===== config.mk =====
export PLATFORM = ihp-sg13g2
export DESIGN_NAME = ctrl_pipe_unit_flat
export DESIGN_NICKNAME = d
export VERILOG_FILES = /design/src/rtl/cpu_ctrl_pkg.sv /design/src/rtl/ctrl_pipe_unit_if.sv /design/src/rtl/ctrl_pipe_unit_hazard_detect.sv /design/src/rtl/ctrl_pipe_unit.sv /design/src/flat_wrapper.sv
export SDC_FILE = /design/constraint.sdc
export NUM_CORES = 1
export LEC_CHECK = 0
export BUFFER_PORTS_ARGS = -buffer_cell sg13g2_buf_2
export CAP_MARGIN = 20
export CELL_PAD_IN_SITES_DETAIL_PLACEMENT = 0
export CELL_PAD_IN_SITES_GLOBAL_PLACEMENT = 1
export CORE_MARGIN = 20
export CORE_UTILIZATION = 44
export CTS_CLUSTER_SIZE = 8
export DETAILED_ROUTE_END_ITERATION = 10
export PLACE_DENSITY = 0.86
export SYNTH_ARGS = -nofsm -noshare
export SYNTH_HDL_FRONTEND = slang
export SYNTH_SLANG_ARGS = --single-unit

===== constraint.sdc =====
create_clock -name clk -period 2.7 [get_ports clk]
set_input_delay 0.27 -clock clk [delete_from_list [all_inputs] [get_ports clk]]
set_output_delay 0.27 -clock clk [all_outputs]
set_load 0.02 [all_outputs]

===== src/rtl/cpu_ctrl_pkg.sv =====
// Shared encodings and stage-register bundles for the 16-bit MIPS control pipeline.
// Latency: n/a (types and constants only).
// Backpressure: n/a.
package cpu_ctrl_pkg;

    // reg_DST: which instruction field names the destination register
    localparam logic [1:0] RDST_RT   = 2'b00;
    localparam logic [1:0] RDST_RD   = 2'b01;
    localparam logic [1:0] RDST_LINK = 2'b10;
    localparam logic [1:0] RDST_NONE = 2'b11;

    // mem_to_reg: write-back data source
    localparam logic [1:0] M2R_ALU = 2'b00;
    localparam logic [1:0] M2R_MEM = 2'b01;
    localparam logic [1:0] M2R_PC  = 2'b10;

    // ALU_op: ALU control class
    localparam logic [1:0] ALUOP_ADD   = 2'b00;
    localparam logic [1:0] ALUOP_SUB   = 2'b01;
    localparam logic [1:0] ALUOP_FUNC  = 2'b10;
    localparam logic [1:0] ALUOP_LOGIC = 2'b11;

    // EX operand source selects
    localparam logic [1:0] FWD_RF  = 2'b00;
    localparam logic [1:0] FWD_MEM = 2'b01;
    localparam logic [1:0] FWD_WB  = 2'b10;

    // jal writes the return address here
    localparam logic [2:0] LINK_REG = 3'd7;

    // Full decoded control bundle, as carried in the EX register
    typedef struct packed {
        logic       jump;
        logic       branch;
        logic       mem_read;
        logic       mem_write;
        logic       alu_src;
        logic       reg_write;
        logic [1:0] mem_to_reg;
        logic [1:0] alu_op;
    } ctrl_t;

    // Subset still needed once the instruction has left EX
    typedef struct packed {
        logic       mem_read;
        logic       mem_write;
        logic       reg_write;
        logic [1:0] mem_to_reg;
    } mem_ctrl_t;

    typedef struct packed {
        logic       reg_write;
        logic [1:0] mem_to_reg;
    } wb_ctrl_t;

endpackage


===== src/rtl/ctrl_pipe_unit_if.sv =====
// ID-stage control bundle in, per-stage controls and hazard signals out.
// Latency: n/a (wires only).
// Backpressure: stall/if_id_flush are returned to the fetch side on this bus.
// Ports: master = decoder/datapath side, slave = ctrl_pipe_unit.
// fwd_a/fwd_b exist only when CTRL_PIPE_FWD_EN is defined.
interface ctrl_pipe_unit_if #(parameter int REG_W = 3);
    logic             id_valid;
    logic [1:0]       id_reg_DST;
    logic             id_jump;
    logic             id_branch;
    logic             id_mem_read;
    logic             id_mem_write;
    logic             id_ALU_src;
    logic             id_reg_write;
    logic [1:0]       id_mem_to_reg;
    logic [1:0]       id_ALU_op;
    logic [REG_W-1:0] id_rs;
    logic [REG_W-1:0] id_rt;
    logic [REG_W-1:0] id_rd;
    logic             redirect;

    logic             stall;
    logic             if_id_flush;
    logic [1:0]       ex_ALU_op;
    logic             ex_ALU_src;
    logic             ex_branch;
    logic             ex_jump;
    logic             mem_read;
    logic             mem_write;
    logic [1:0]       wb_mem_to_reg;
    logic             wb_reg_write;
    logic [REG_W-1:0] wb_dst;
`ifdef CTRL_PIPE_FWD_EN
    logic [1:0]       fwd_a;
    logic [1:0]       fwd_b;
`endif

    modport master (
        output id_valid, id_reg_DST, id_jump, id_branch, id_mem_read, id_mem_write,
               id_ALU_src, id_reg_write, id_mem_to_reg, id_ALU_op, id_rs, id_rt, id_rd,
               redirect,
        input  stall, if_id_flush, ex_ALU_op, ex_ALU_src, ex_branch, ex_jump,
               mem_read, mem_write, wb_mem_to_reg, wb_reg_write, wb_dst
`ifdef CTRL_PIPE_FWD_EN
             , fwd_a, fwd_b
`endif
    );

    modport slave (
        input  id_valid, id_reg_DST, id_jump, id_branch, id_mem_read, id_mem_write,
               id_ALU_src, id_reg_write, id_mem_to_reg, id_ALU_op, id_rs, id_rt, id_rd,
               redirect,
        output stall, if_id_flush, ex_ALU_op, ex_ALU_src, ex_branch, ex_jump,
               mem_read, mem_write, wb_mem_to_reg, wb_reg_write, wb_dst
`ifdef CTRL_PIPE_FWD_EN
             , fwd_a, fwd_b
`endif
    );
endinterface


===== src/rtl/ctrl_pipe_unit_hazard_detect.sv =====
// Register-hazard stall and EX forwarding-select logic.
// Latency: purely combinational.
// Backpressure: o_stall holds PC/IF-ID; suppressed while a redirect squashes ID.
// Ports: ID source usage/fields, EX/MEM (and WB) effective-write info, redirect in;
// o_stall out, plus o_fwd_a/o_fwd_b when CTRL_PIPE_FWD_EN is defined.
module hazard_detect import cpu_ctrl_pkg::*; #(
    parameter int REG_W = 3
) (
    input  logic             i_rs_used,
    input  logic             i_rt_used,
    input  logic [REG_W-1:0] i_id_rs,
    input  logic [REG_W-1:0] i_id_rt,
    input  logic             i_redirect,
    input  logic             i_ex_wr,
    input  logic             i_ex_mem_read,
    input  logic [REG_W-1:0] i_ex_dst,
    input  logic             i_mem_wr,
    input  logic [REG_W-1:0] i_mem_dst,
`ifdef CTRL_PIPE_FWD_EN
    input  logic [REG_W-1:0] i_ex_rs,
    input  logic [REG_W-1:0] i_ex_rt,
    input  logic             i_wb_wr,
    input  logic [REG_W-1:0] i_wb_dst,
    output logic [1:0]       o_fwd_a,
    output logic [1:0]       o_fwd_b,
`endif
    output logic             o_stall
);

    logic w_ex_hit;
    logic w_load_use;
    logic w_hazard;

    // i_*_wr already folds in valid and dst != 0, so r0 can never match
    assign w_ex_hit = i_ex_wr &
                      ((i_rs_used & (i_id_rs != '0) & (i_id_rs == i_ex_dst)) |
                       (i_rt_used & (i_id_rt != '0) & (i_id_rt == i_ex_dst)));
    assign w_load_use = i_ex_mem_read & w_ex_hit;

`ifdef CTRL_PIPE_FWD_EN
    // ALU results forward from MEM/WB; only a load in EX has no value yet
    assign w_hazard = w_load_use;

    function automatic logic [1:0] fwd_sel(input logic [REG_W-1:0] src);
        if ((src != '0) && i_mem_wr && (src == i_mem_dst))
            return FWD_MEM;
        else if ((src != '0) && i_wb_wr && (src == i_wb_dst))
            return FWD_WB;
        else
            return FWD_RF;
    endfunction

    assign o_fwd_a = fwd_sel(i_ex_rs);
    assign o_fwd_b = fwd_sel(i_ex_rt);
`else
    logic w_mem_hit;

    assign w_mem_hit = i_mem_wr &
                       ((i_rs_used & (i_id_rs != '0) & (i_id_rs == i_mem_dst)) |
                        (i_rt_used & (i_id_rt != '0) & (i_id_rt == i_mem_dst)));
    // WB writes before the ID read in the same cycle, so only EX/MEM matter
    assign w_hazard = w_load_use | w_ex_hit | w_mem_hit;
`endif

    // The ID instruction is being squashed anyway, so never hold it
    assign o_stall = w_hazard & ~i_redirect;

endmodule


===== src/rtl/ctrl_pipe_unit.sv =====
// Carries decoded controls through EX/MEM/WB registers with stall and flush handling.
// Latency: ID controls reach ex_* 1 cycle, mem_* 2 cycles, wb_* 3 cycles after sampling.
// Backpressure: stall/if_id_flush are combinational; a stall or redirect loads an EX bubble.
// Ports: clk, rst_n (async active-low), bus (ctrl_pipe_unit_if.slave).
// Optional forwarding selects: define CTRL_PIPE_FWD_EN.
module ctrl_pipe_unit import cpu_ctrl_pkg::*; #(
    parameter int REG_W = 3
) (
    input  logic          clk,
    input  logic          rst_n,
    ctrl_pipe_unit_if.slave bus
);

    ctrl_t            w_id_ctrl;
    logic [REG_W-1:0] w_id_dst;
    logic             w_rs_used;
    logic             w_rt_used;
    logic             w_stall;
    logic             w_ex_load;
    logic             w_ex_wr;
    logic             w_mem_wr;

    ctrl_t            r_ex_ctrl;
    logic             r_ex_valid;
    logic [REG_W-1:0] r_ex_dst;
    mem_ctrl_t        r_mem_ctrl;
    logic             r_mem_valid;
    logic [REG_W-1:0] r_mem_dst;
    wb_ctrl_t         r_wb_ctrl;
    logic [REG_W-1:0] r_wb_dst;

    assign w_id_ctrl = '{jump:       bus.id_jump,
                         branch:     bus.id_branch,
                         mem_read:   bus.id_mem_read,
                         mem_write:  bus.id_mem_write,
                         alu_src:    bus.id_ALU_src,
                         reg_write:  bus.id_reg_write,
                         mem_to_reg: bus.id_mem_to_reg,
                         alu_op:     bus.id_ALU_op};

    always_comb begin
        w_id_dst = '0;
        case (bus.id_reg_DST)
            RDST_RT:   w_id_dst = bus.id_rt;
            RDST_RD:   w_id_dst = bus.id_rd;
            RDST_LINK: w_id_dst = REG_W'(LINK_REG);
            default:   w_id_dst = '0;
        endcase
    end

    // rt is a source for R-format, beq (ALU_src=0) and sw; jumps read nothing
    assign w_rs_used = bus.id_valid & ~bus.id_jump;
    assign w_rt_used = bus.id_valid & ~bus.id_jump & (~bus.id_ALU_src | bus.id_mem_write);

    assign w_ex_wr  = r_ex_valid  & r_ex_ctrl.reg_write  & (r_ex_dst  != '0);
    assign w_mem_wr = r_mem_valid & r_mem_ctrl.reg_write & (r_mem_dst != '0);

    assign w_ex_load = bus.id_valid & ~w_stall & ~bus.redirect;

`ifdef CTRL_PIPE_FWD_EN
    logic [REG_W-1:0] r_ex_rs;
    logic [REG_W-1:0] r_ex_rt;
    logic             r_wb_valid;
    logic             w_wb_wr;

    assign w_wb_wr = r_wb_valid & r_wb_ctrl.reg_write & (r_wb_dst != '0);

    // Unused sources are stored as r0 so they never select a forward path
    always_ff @(posedge clk or negedge rst_n) begin
        if (!rst_n) begin
            r_ex_rs    <= '0;
            r_ex_rt    <= '0;
            r_wb_valid <= 1'b0;
        end else begin
            r_ex_rs    <= (w_ex_load & w_rs_used) ? bus.id_rs : '0;
            r_ex_rt    <= (w_ex_load & w_rt_used) ? bus.id_rt : '0;
            r_wb_valid <= r_mem_valid;
        end
    end
`endif

    hazard_detect #(.REG_W(REG_W)) u_hazard (
        .i_rs_used     (w_rs_used),
        .i_rt_used     (w_rt_used),
        .i_id_rs       (bus.id_rs),
        .i_id_rt       (bus.id_rt),
        .i_redirect    (bus.redirect),
        .i_ex_wr       (w_ex_wr),
        .i_ex_mem_read (r_ex_ctrl.mem_read),
        .i_ex_dst      (r_ex_dst),
        .i_mem_wr      (w_mem_wr),
        .i_mem_dst     (r_mem_dst),
`ifdef CTRL_PIPE_FWD_EN
        .i_ex_rs       (r_ex_rs),
        .i_ex_rt       (r_ex_rt),
        .i_wb_wr       (w_wb_wr),
        .i_wb_dst      (r_wb_dst),
        .o_fwd_a       (bus.fwd_a),
        .o_fwd_b       (bus.fwd_b),
`endif
        .o_stall       (w_stall)
    );

    // Bubbles are all-zero so downstream consumers need no valid gating
    always_ff @(posedge clk or negedge rst_n) begin
        if (!rst_n) begin
            r_ex_ctrl   <= '0;
            r_ex_valid  <= 1'b0;
            r_ex_dst    <= '0;
            r_mem_ctrl  <= '0;
            r_mem_valid <= 1'b0;
            r_mem_dst   <= '0;
            r_wb_ctrl   <= '0;
            r_wb_dst    <= '0;
        end else begin
            if (w_ex_load) begin
                r_ex_ctrl  <= w_id_ctrl;
                r_ex_valid <= 1'b1;
                r_ex_dst   <= w_id_dst;
            end else begin
                r_ex_ctrl  <= '0;
                r_ex_valid <= 1'b0;
                r_ex_dst   <= '0;
            end
            r_mem_ctrl  <= '{mem_read:   r_ex_ctrl.mem_read,
                             mem_write:  r_ex_ctrl.mem_write,
                             reg_write:  r_ex_ctrl.reg_write,
                             mem_to_reg: r_ex_ctrl.mem_to_reg};
            r_mem_valid <= r_ex_valid;
            r_mem_dst   <= r_ex_dst;
            r_wb_ctrl   <= '{reg_write:  r_mem_ctrl.reg_write,
                             mem_to_reg: r_mem_ctrl.mem_to_reg};
            r_wb_dst    <= r_mem_dst;
        end
    end

    assign bus.stall         = w_stall;
    assign bus.if_id_flush   = bus.redirect;
    assign bus.ex_ALU_op     = r_ex_ctrl.alu_op;
    assign bus.ex_ALU_src    = r_ex_ctrl.alu_src;
    assign bus.ex_branch     = r_ex_ctrl.branch;
    assign bus.ex_jump       = r_ex_ctrl.jump;
    assign bus.mem_read      = r_mem_ctrl.mem_read;
    assign bus.mem_write     = r_mem_ctrl.mem_write;
    assign bus.wb_mem_to_reg = r_wb_ctrl.mem_to_reg;
    assign bus.wb_reg_write  = r_wb_ctrl.reg_write;
    assign bus.wb_dst        = r_wb_dst;

endmodule


===== src/flat_wrapper.sv =====
// flat-port wrapper written by rule: the top's interface ports become plain ports
module ctrl_pipe_unit_flat import cpu_ctrl_pkg::*;
#(
    parameter int REG_W = 3
)
  (clk, rst_n, bus_id_valid, bus_id_reg_DST, bus_id_jump, bus_id_branch, bus_id_mem_read, bus_id_mem_write, bus_id_ALU_src, bus_id_reg_write, bus_id_mem_to_reg, bus_id_ALU_op, bus_id_rs, bus_id_rt, bus_id_rd, bus_redirect, bus_stall, bus_if_id_flush, bus_ex_ALU_op, bus_ex_ALU_src, bus_ex_branch, bus_ex_jump, bus_mem_read, bus_mem_write, bus_wb_mem_to_reg, bus_wb_reg_write, bus_wb_dst);
  ctrl_pipe_unit_if #(.REG_W(REG_W)) bus_i ();
  input  logic clk;
  input  logic rst_n;
  input wire logic [$bits(bus_i.id_valid)-1:0] bus_id_valid;
  input wire logic [$bits(bus_i.id_reg_DST)-1:0] bus_id_reg_DST;
  input wire logic [$bits(bus_i.id_jump)-1:0] bus_id_jump;
  input wire logic [$bits(bus_i.id_branch)-1:0] bus_id_branch;
  input wire logic [$bits(bus_i.id_mem_read)-1:0] bus_id_mem_read;
  input wire logic [$bits(bus_i.id_mem_write)-1:0] bus_id_mem_write;
  input wire logic [$bits(bus_i.id_ALU_src)-1:0] bus_id_ALU_src;
  input wire logic [$bits(bus_i.id_reg_write)-1:0] bus_id_reg_write;
  input wire logic [$bits(bus_i.id_mem_to_reg)-1:0] bus_id_mem_to_reg;
  input wire logic [$bits(bus_i.id_ALU_op)-1:0] bus_id_ALU_op;
  input wire logic [$bits(bus_i.id_rs)-1:0] bus_id_rs;
  input wire logic [$bits(bus_i.id_rt)-1:0] bus_id_rt;
  input wire logic [$bits(bus_i.id_rd)-1:0] bus_id_rd;
  input wire logic [$bits(bus_i.redirect)-1:0] bus_redirect;
  output wire logic [$bits(bus_i.stall)-1:0] bus_stall;
  output wire logic [$bits(bus_i.if_id_flush)-1:0] bus_if_id_flush;
  output wire logic [$bits(bus_i.ex_ALU_op)-1:0] bus_ex_ALU_op;
  output wire logic [$bits(bus_i.ex_ALU_src)-1:0] bus_ex_ALU_src;
  output wire logic [$bits(bus_i.ex_branch)-1:0] bus_ex_branch;
  output wire logic [$bits(bus_i.ex_jump)-1:0] bus_ex_jump;
  output wire logic [$bits(bus_i.mem_read)-1:0] bus_mem_read;
  output wire logic [$bits(bus_i.mem_write)-1:0] bus_mem_write;
  output wire logic [$bits(bus_i.wb_mem_to_reg)-1:0] bus_wb_mem_to_reg;
  output wire logic [$bits(bus_i.wb_reg_write)-1:0] bus_wb_reg_write;
  output wire logic [$bits(bus_i.wb_dst)-1:0] bus_wb_dst;
  assign bus_i.id_valid = bus_id_valid;
  assign bus_i.id_reg_DST = bus_id_reg_DST;
  assign bus_i.id_jump = bus_id_jump;
  assign bus_i.id_branch = bus_id_branch;
  assign bus_i.id_mem_read = bus_id_mem_read;
  assign bus_i.id_mem_write = bus_id_mem_write;
  assign bus_i.id_ALU_src = bus_id_ALU_src;
  assign bus_i.id_reg_write = bus_id_reg_write;
  assign bus_i.id_mem_to_reg = bus_id_mem_to_reg;
  assign bus_i.id_ALU_op = bus_id_ALU_op;
  assign bus_i.id_rs = bus_id_rs;
  assign bus_i.id_rt = bus_id_rt;
  assign bus_i.id_rd = bus_id_rd;
  assign bus_i.redirect = bus_redirect;
  assign bus_stall = bus_i.stall;
  assign bus_if_id_flush = bus_i.if_id_flush;
  assign bus_ex_ALU_op = bus_i.ex_ALU_op;
  assign bus_ex_ALU_src = bus_i.ex_ALU_src;
  assign bus_ex_branch = bus_i.ex_branch;
  assign bus_ex_jump = bus_i.ex_jump;
  assign bus_mem_read = bus_i.mem_read;
  assign bus_mem_write = bus_i.mem_write;
  assign bus_wb_mem_to_reg = bus_i.wb_mem_to_reg;
  assign bus_wb_reg_write = bus_i.wb_reg_write;
  assign bus_wb_dst = bus_i.wb_dst;
  ctrl_pipe_unit #(.REG_W(REG_W)) u_core (.clk(clk), .rst_n(rst_n), .bus(bus_i));
endmodule

======== Word-level counts from Yosys, hierarchy flattened ========
Index checks and enable logic that the tools add are counted.
operators by class
  equal/unequal tests ..................... 6
  multiplexer cells ....................... 4
  bitwise gates (word level) .............. 27
  reduce and logical (&&, ||, !) cells .... 5
operators by type and width
  cell                                                             count
  1-bit bitwise AND                                                18
  3-bit == test                                                    4
  3-bit nonzero test                                               4
  10-bit 2-to-1 mux                                                1
  3-bit case mux with 3 select lines                               1
  1-bit bitwise OR                                                 5
  1-bit NOT                                                        4
  3-bit 2-to-1 mux                                                 1
  2-bit by 1-bit == test with 1-bit output, second input constant  1
  2-bit == test, second input constant                             1
  2-bit zero test                                                  1
  1-bit 2-to-1 mux                                                 1
word-level totals
  register bits after elaboration ......... 29
  bits of input ports ..................... 25
  logic and storage cells ................. 61

======== Logic depth before layout (Yosys ltp) ========
Gate-level depths: netlist (run 1).
  word-level depth ........................ 15
  gate-level depth with buffers ........... 6
  mapped depth without buffers ............ 5

======== Cells and area by module ========
A second synthesis (run 1) with hierarchy kept.
second synthesis, totals
  cell total of the unflattened synthesis .. 90
  area total of the unflattened synthesis .. 2073.9 um^2
modules (own cells, without submodules)
  module          times used  cells an instance  area an instance (um^2)  sequential area each (um^2)
  ctrl_pipe_unit  1           65                 1760.0                   1420.7
  hazard_detect   1           25                 313.9                    0.0

======== Worst setup path before layout (run 1) ========
No wires, ideal clock.
  kind .................................... input port to output port
  start point ............................. in bus_id_jump
  end point ............................... out bus_stall
  arrival ................................. 877 ps
  data required time ...................... 2430 ps
  slack ................................... 1553 ps
  stages .................................. 5
  cells stage by stage .................... nand2b_1 -> nor3_1 -> nand3_1 -> nand4_1 -> nor2b_1
on the way
  word-level cells in the longest chain between the ends .. 11
  elaborated cells between the ends (all ways) .. 17
  those cells by class .................... bitwise (17)
ends and longest elaborated chain
  what                   line                                                                    text
  from (decl)            flat_wrapper.sv:12                                                      input wire logic [$bits(bus_i.id_jump)-1:0] bus_id_jump;
  1-bit NOT (*)          ctrl_pipe_unit.sv:52, ctrl_pipe_unit.sv:53
  1-bit bitwise AND (*)  ctrl_pipe_unit.sv:52, ctrl_pipe_unit.sv:53
  1-bit bitwise AND      ctrl_pipe_unit.sv:53                                                    assign w_rt_used = bus.id_valid & ~bus.id_jump & (~bus.id_ALU_src | bus.id_mem_write);
  1-bit bitwise AND      ctrl_pipe_unit_hazard_detect.sv:37, ctrl_pipe_unit_hazard_detect.sv:60
  1-bit bitwise AND      ctrl_pipe_unit_hazard_detect.sv:37                                      (i_rt_used & (i_id_rt != '0) & (i_id_rt == i_ex_dst)));
  1-bit bitwise OR       ctrl_pipe_unit_hazard_detect.sv:36                                      ((i_rs_used & (i_id_rs != '0) & (i_id_rs == i_ex_dst)) |
  1-bit bitwise AND      ctrl_pipe_unit_hazard_detect.sv:35                                      assign w_ex_hit = i_ex_wr &
  1-bit bitwise AND      ctrl_pipe_unit_hazard_detect.sv:38                                      assign w_load_use = i_ex_mem_read & w_ex_hit;
  1-bit bitwise OR       ctrl_pipe_unit_hazard_detect.sv:62                                      assign w_hazard = w_load_use | w_ex_hit | w_mem_hit;
  1-bit bitwise OR (*)   ctrl_pipe_unit_hazard_detect.sv:62
  1-bit bitwise AND (*)  ctrl_pipe_unit_hazard_detect.sv:66                                      assign o_stall = w_hazard & ~i_redirect;
  to (decl)              flat_wrapper.sv:24                                                      output wire logic [$bits(bus_i.stall)-1:0] bus_stall;
Mark *: on every way between the ends. The rest lies on a longest branch, timed or not.

======== Worst setup path in the final report (run 1) ========
  start point ............................. reg u_core.r_ex_dst[2]
  end point ............................... out bus_stall
on the way
  word-level cells in the longest chain between the ends .. 8
  elaborated cells between the ends (all ways) .. 12
  those cells by class .................... eq/ne (2); bitwise (9); reduce/logical (1)
ends and longest elaborated chain
  what                                         line                                                                    text
  from (decl)                                  ctrl_pipe_unit.sv:25                                                    logic [REG_W-1:0] r_ex_dst;
  from (signal assigned)                       ctrl_pipe_unit.sv:119                                                   r_ex_dst <= w_id_dst;
  3-bit == test, on equally long branches      ctrl_pipe_unit_hazard_detect.sv:36, ctrl_pipe_unit_hazard_detect.sv:37
  1-bit bitwise AND, on equally long branches  ctrl_pipe_unit_hazard_detect.sv:36, ctrl_pipe_unit_hazard_detect.sv:37
  1-bit bitwise OR                             ctrl_pipe_unit_hazard_detect.sv:36
  1-bit bitwise AND (*)                        ctrl_pipe_unit_hazard_detect.sv:35
  1-bit bitwise AND                            ctrl_pipe_unit_hazard_detect.sv:38
  1-bit bitwise OR (*) (2 in series)           ctrl_pipe_unit_hazard_detect.sv:62
  1-bit bitwise AND (*)                        ctrl_pipe_unit_hazard_detect.sv:66
Marked as above.

==> impl_metrics.tcl, run 1 <==
set metrics [dict create \
    outcome "completed" \
    drv_cap 0 \
    yosysWarningCount 1 \
    grt_overflow_total 0 \
    grt_pass1_vias 907 \
    period_minus_slack_ns 1.546 \
    period_share 0.5726 \
    timing.rr.end "u_core.bus.ex_ALU_src$_DFF_PN0_" \
    cts_tree "built" \
    power.internal_uw 753.5 \
    netlist_area_um2 2172 \
    syn_inst 102 \
    placed_cell_area_um2 2526 \
    place.gp.congestion 0.5470 \
    arrival_ns 1.28 \
    layout_commonest_cell "buf_2" \
    holdWs_ns 0.1936 \
    critPathLaunchType "flop" \
    p_sw_uw 127.5 \
    dp_hpwl_mm 2.843 \
    ys_ff_latch 29 \
    finalSetupViolCount 0 \
    insertion_delay_ns 0.21 \
    finalSetupTns_ns 0 \
    drive_gt1_frac 0.3701 \
    fin_area_um2 2673 \
    whs_path_depth 0 \
    htree_levels 3 \
    clock.fmax_ghz 0.6468 \
    track_usage 0.04484 \
    wl_metal4_um 0 \
    skew_ns 0.001982 \
    ys_types 15 \
    route.detailed.drc 0 \
    synth_seq_area_share 0.6541 \
    post_drt_wl_per_cell_um 23.03 \
    required_ns 2.43 \
    instances_no_fill 154 \
    clkPwrFrac 0.246 \
    synth_top_area_share 0.6541 \
    drv_fanout 0 \
    cts_root_buf "buf_4" \
    dieArea_um2 12160 \
    placementRows 17 \
    drtPass1Iterations 4 \
    synth_area_per_cell_um2 21.29 \
    rsz0062_at_grt "false" \
    endpoint "bus_stall" \
    relSlewSlack 0.8420 \
    r2r-start "u_core.r_ex_dst[2]$_DFF_PN0_" \
    finalMaxSlewViolations 0 \
    setup.worst_path.end_class "output pin" \
    diodes 0 \
    dp.cells 142 \
    first_iter_violations 35 \
    postCtsSetupBuffers 0 \
    start_util 0.4823 \
    via_count 804 \
    pwr-share-seq 0.688 \
    dieHeight_um 110.3 \
    vias_per_cell 5.221 \
    final_nets 178 \
    core-area_um2 4503 \
    hold_path.class "reg -> reg" \
    taps 0 \
    numClockSinks 29 \
    metal3WireLength_mm 1.487 \
    reg2reg_depth 6 \
    port-buffer-count 39 \
    p_sw_frac 0.1447 \
    clkTransAtPathRegs_ns 0.04 \
    synthTopCellsByArea "dfrbpq_1 65%, xor2_1 8.0%, nor3_2 6.8%" \
    crit_path_start "u_core.r_ex_dst[2]$_DFF_PN0_" \
    critical_path.max_fanout 7 \
    grt_pass1_wl_mm 5.738 \
    critical_path_class "reg -> out" \
    antenna_found_initial 0 \
    largest-register "u_core.r_ex_ctrl" \
    nFillCells 249 \
    syn_nets 127 \
    yosys.area.top_type "dfrbpq_1" \
    postCtsHoldBufs 0 \
    final_cell_mix "39 x buf_2, 29 x dfrbpq_1, 13 x inv_1, 12 x nor3_1, 12 x xor2_1" \
    clockBufferDepth 2 \
    grt_max_degree 9 \
    wirelength_metal2_mm 2.059 \
    die_w_um 110.3 \
    numCtsBuffers 9 \
    ant_nets 0 \
    worst_slew_pin_slew_ns 0.3961 \
    comb_power_share 0.066 \
    largest_register_ffs 5 \
    p_per_area_nw_per_um2 329.7 \
    syn2layout_area_growth_pct 23.06 \
    hold_viol_final 0 \
    reg2reg_slack_ns 1.39 \
    power_leakage_nw 127.5 \
    drt-total-wl_mm 3.547 \
    ir_drop_v 0.001818 \
    ctsResizeCount 0 \
    pin_count 40 \
]
how the worst min path moves through the flow:
stage	from	endpoint	slack, ns
after CTS	u_core.r_ex_ctrl[6]$_DFF_PN0_	u_core.bus.mem_write$_DFF_PN0_	0.19
final	u_core.r_ex_ctrl[6]$_DFF_PN0_	u_core.bus.mem_write$_DFF_PN0_	0.19
after global placement	u_core.r_ex_ctrl[7]$_DFF_PN0_	u_core.bus.mem_read$_DFF_PN0_	0.18
after detailed placement	u_core.r_ex_ctrl[7]$_DFF_PN0_	u_core.bus.mem_read$_DFF_PN0_	0.19
after floorplan	u_core.r_ex_ctrl[7]$_DFF_PN0_	u_core.bus.mem_read$_DFF_PN0_	0.18
after global routing	u_core.r_ex_ctrl[6]$_DFF_PN0_	u_core.bus.mem_write$_DFF_PN0_	0.20
metrics by stage:
step           utilization  worst slack, ns  total power [mW]
2_1_floorplan            -            1.553            0.6388
3_3_place_gp        0.5608            1.303            0.6682
3_5_place_dp        0.5608            1.238            0.6700
4_1_cts             0.5935            1.137            0.8878
5_1_grt             0.5935            1.055            0.9121
6_report            0.5935            1.154            0.8811
cell type report:
class,instances,area (um^2),share of cell area
Sequential cell,29,1421,0.5316
Multi-Input combinational cell,58,653.2,0.2444
Timing Repair Buffer,45,397.4,0.1487
Clock buffer,9,130.6,0.04888
Inverter,10,54.43,0.02037
Clock inverter,3,16.33,0.006110
cell usage after synthesis (all sizes together):
library cell,count
dfrbpq,29
nor3,21
xor2,12
inv,10
buf,5
and2,4
nand2b,4
nand3,4
nor2,4
nor2b,3
nor4,3
nand2,2
nand4,1
worst max-delay path, stage by stage, from the launching register on:
cell and delay [ns]:
dfrbpq_1 0.22, xor2_1 0.13, nor3_1 0.05, nand3_1 0.05, nand4_1 0.36, nor2b_1 0.16, buf_2 0.10
cells by family (layout without fill, tap and decap cells):
group         count (synthesis)  after routing  share of synthesized area
buf+inv                      15             67                    0.04511
simple gates                 46             46                     0.2206
xor+xnor                     12             12                    0.08020
flops                        29             29                     0.6541
power groups by stage:
stage	logic (mW)	registers, mW	clock network, mW
6_report	0.0582	0.606	0.217
3_5_place_dp	0.0585	0.611	0
4_1_cts	0.0589	0.606	0.223
3_3_place_gp	0.0570	0.611	0
2_1_floorplan	0.0243	0.615	0
5_1_grt	0.0640	0.607	0.242
metal layers:
layer / global-route usage / vias to the layer above / share of wire
Metal1: - / 460 / -
Metal2: 0.1210 / 344 / 0.58
Metal3: 0.06561 / 0 / 0.42
Metal4: 0 / 0 / 0
Metal5: 0 / - / 0
Power figures use the tool's default switching activity.
==> run 2, diff against run 1 <==
--- a/config.mk
+++ b/config.mk
@@ -5,15 +5,16 @@
 export SDC_FILE = /design/constraint.sdc
 export NUM_CORES = 1
 export LEC_CHECK = 0
+export ABC_AREA = 1
 export BUFFER_PORTS_ARGS = -buffer_cell sg13g2_buf_2
 export CAP_MARGIN = 20
 export CELL_PAD_IN_SITES_DETAIL_PLACEMENT = 0
 export CELL_PAD_IN_SITES_GLOBAL_PLACEMENT = 1
 export CORE_MARGIN = 20
-export CORE_UTILIZATION = 44
+export CORE_UTILIZATION = 41
 export CTS_CLUSTER_SIZE = 8
 export DETAILED_ROUTE_END_ITERATION = 10
-export PLACE_DENSITY = 0.86
+export PLACE_DENSITY = 0.8
 export SYNTH_ARGS = -nofsm -noshare
 export SYNTH_HDL_FRONTEND = slang
 export SYNTH_SLANG_ARGS = --single-unit
==> constraint.sdc (replaced) <==
create_clock -name clk -period 1.6 [get_ports clk]
set_input_delay 0.16 -clock clk [delete_from_list [all_inputs] [get_ports clk]]
set_output_delay 0.16 -clock clk [all_outputs]
set_load 0.02 [all_outputs]
==> run 2 against run 1 <==
Net effect:
- register-to-register slack worse by 0.98 ns
- via count down 9.1%
- die area up 3.8%
- cell count down 2.6%
- synthesized cell count down 3.9%
- critical path depth up 1
- sequential power up 68%
- clock power up 68%
- core utilization down 5.5 points
- clock skew about the same
- area after synthesis down 1.3%
- final area down 1.3%
- critical path type unchanged
==> impl_metrics.tcl, run 2 <==
set metrics [dict create \
    drt-total-wl_mm 3.472 \
    syn_inst 98 \
    synthTopCellsByArea "dfrbpq_1 66%, xor2_1 5.4%, nor2b_2 5.3%" \
    pin_count 40 \
    period_share 0.7459 \
    via_count 731 \
    hold_path.class "in -> reg" \
    first_iter_violations 26 \
    clockBufferDepth 2 \
    post_drt_wl_per_cell_um 23.15 \
    dieHeight_um 112.3 \
    period_minus_slack_ns 1.193 \
    grt_overflow_total 0 \
    cts_tree "built" \
    multi_input_area_um2 651.4 \
    critPathLaunchType "flop" \
    worst_slew_pin_slew_ns 0.2442 \
    syn2layout_area_growth_pct 23.01 \
    rsz0062_at_grt "false" \
    finalSetupViolCount 0 \
    crit_family "simple AND/OR/NAND/NOR gates" \
    p_per_area_nw_per_um2 564.3 \
    clkTransAtPathRegs_ns 0.03 \
    hold_viol_final 0 \
    register_area_um2 1421 \
    core-area_um2 4899 \
    crit_path_cell_trace "xor2_1 -> nor3_1 -> nand2_1 -> nand2_1 -> nand2_2 -> a21oi_1 -> buf_2" \
    grt_pass1_vias 815 \
    arrival_ns 1.03 \
    port-buffer-count 39 \
    nFillCells 275 \
    cts_root_buf "buf_4" \
    synth_area_per_cell_um2 21.88 \
    ctsResizeCount 0 \
    die_w_um 112.3 \
    outcome "completed" \
    htree_levels 3 \
    relSlewSlack 0.9026 \
    synth_seq_area_share 0.6624 \
    drtPass1Iterations 4 \
    yosys.area.top_type "dfrbpq_1" \
    antenna_found_initial 0 \
    grt_pass1_wl_mm 5.378 \
    ys_types 17 \
    largest-register "u_core.r_ex_ctrl" \
    dp_hpwl_mm 2.878 \
    drv_fanout 0 \
    critical_path_class "reg -> out" \
    power_leakage_nw 155.1 \
    skew_ns 0.001810 \
    finalMaxSlewViolations 0 \
    crit_buf_inv 1 \
    ys_ff_latch 29 \
    place.gp.congestion 0.5137 \
    drive_gt1_frac 0.4333 \
    final_cell_mix "40 x buf_2, 29 x dfrbpq_1, 9 x nor2b_2, 9 x buf_4" \
    dieArea_um2 12620 \
    ir_drop_v 0.003876 \
    yosysWarningCount 1 \
    syn_nets 123 \
    synth_common_cells "29 x dfrbpq_1, 9 x nor2b_2, 8 x xor2_1" \
    netlist_area_um2 2145 \
    drv_cap 0 \
    route.detailed.drc 0 \
    dp.cells 138 \
    postCtsSetupBuffers 0 \
    largest_register_ffs 5 \
    critical_path.max_fanout 4 \
    finalSetupTns_ns 0 \
    diodes 0 \
    synth_top_area_share 0.6624 \
    cp_common_cell "nand2_1" \
    vias_per_cell 4.873 \
    placementRows 18 \
    postCtsHoldBufs 0 \
    required_ns 1.44 \
    reg2reg_depth 8 \
    crit_slowest_cell "dfrbpq_1" \
    cpPeakStageDelay_ns 0.21 \
    track_usage 0.04242 \
    clock.fmax_ghz 0.8379 \
    start_util 0.4378 \
    numClockSinks 29 \
    path_depth 7 \
    insertion_delay_ns 0.21 \
    final_nets 174 \
    layout_commonest_cell "buf_2" \
    whs_path_depth 2 \
    numCtsBuffers 9 \
    ant_nets 0 \
    synth_top_flop_cell "dfrbpq_1" \
    taps 0 \
    yosysMostFrequentCell "dfrbpq_1" \
    instances_no_fill 150 \
    grt_max_degree 9 \
    setup.worst_path.end_class "output pin" \
]
-- run 2: changes by cell type after synthesis, moves of 5 or more --
cell / change
inv_1: -5
nor3_1: -9
o21ai_1: +6
nor2b_2: +9
nor3_2: -6
-- run 2: path summary, 6_finish.rpt --
| kind | startpoint | endpoint | slack [ns] |
|---|---|---|---|
| max in group asynchronous | rst_n | u_core.r_ex_valid$_DFF_PN0_ | 0.97 |
| setup / recovery | u_core.r_ex_dst[1]$_DFF_PN0_ | bus_stall | 0.41 |
| hold reg to reg | u_core.r_mem_ctrl[1]$_DFF_PN0_ | u_core.bus.wb_mem_to_reg[1]$_DFF_PN0_ | 0.19 |
| setup reg to reg | u_core.r_mem_dst[2]$_DFF_PN0_ | u_core.r_ex_ctrl[7]$_DFF_PN0_ | 0.41 |
| min in group asynchronous | rst_n | u_core.r_mem_ctrl[0]$_DFF_PN0_ | 0.17 |
| hold / removal | bus_id_jump | u_core.bus.ex_jump$_DFF_PN0_ | 0.11 |
-- run 2: layout make-up --
type	count	area share
inverters	5	0.01032
clock inverters	3	0.006190
multi-input cells	60	0.2469
clock buffers	9	0.04952
repair buffers	44	0.1486
flip-flops and latches	29	0.5385
-- run 2: logic make-up (layout without fill, tap and decap cells) --
| logic type | count (synthesis) | after routing | share of synthesized area |
|---|---|---|---|
| buffers and inverters | 9 | 61 | 0.03384 |
| flip-flops | 29 | 29 | 0.6624 |
| AND/OR/NAND/NOR | 41 | 41 | 0.1929 |
| XOR/XNOR | 12 | 12 | 0.08122 |
| AO/OA/AOI/OAI | 7 | 7 | 0.02961 |
-- run 2: report_power, final --
part	switching [mW]	internal (mW)
Clock	0.153	0.210
Combinational	0.0516	0.0529
Sequential	0.00767	1.01
-- run 2: per-stage QoR --
stage | power [mW] | hold WS, ns | setup slack [ns] | utilization | cell area (um^2)
finish | 1.489 | 0.1089 | 0.4066 | 0.5385 | 2638
CTS | 1.506 | 0.09918 | 0.3833 | 0.5385 | 2638
detailed placement | 1.136 | 0.1865 | 0.3873 | 0.5085 | 2491
floorplan | 1.084 | 0.1836 | 0.6630 | - | 2145
global placement | 1.133 | 0.1842 | 0.4083 | 0.5085 | 2491
global route | 1.544 | 0.08999 | 0.2487 | 0.5385 | 2638
-- run 2: routing by layer --
metal | GRT usage | up-vias | share of wire | routed length (um)
Metal1 | - | 437 | - | -
Metal3 | 0.05828 | 6 | 0.35 | 1228
Metal4 | 0 | 0 | 0.016 | 54
Metal2 | 0.1198 | 288 | 0.63 | 2190
Metal5 | 0 | - | 0 | 0
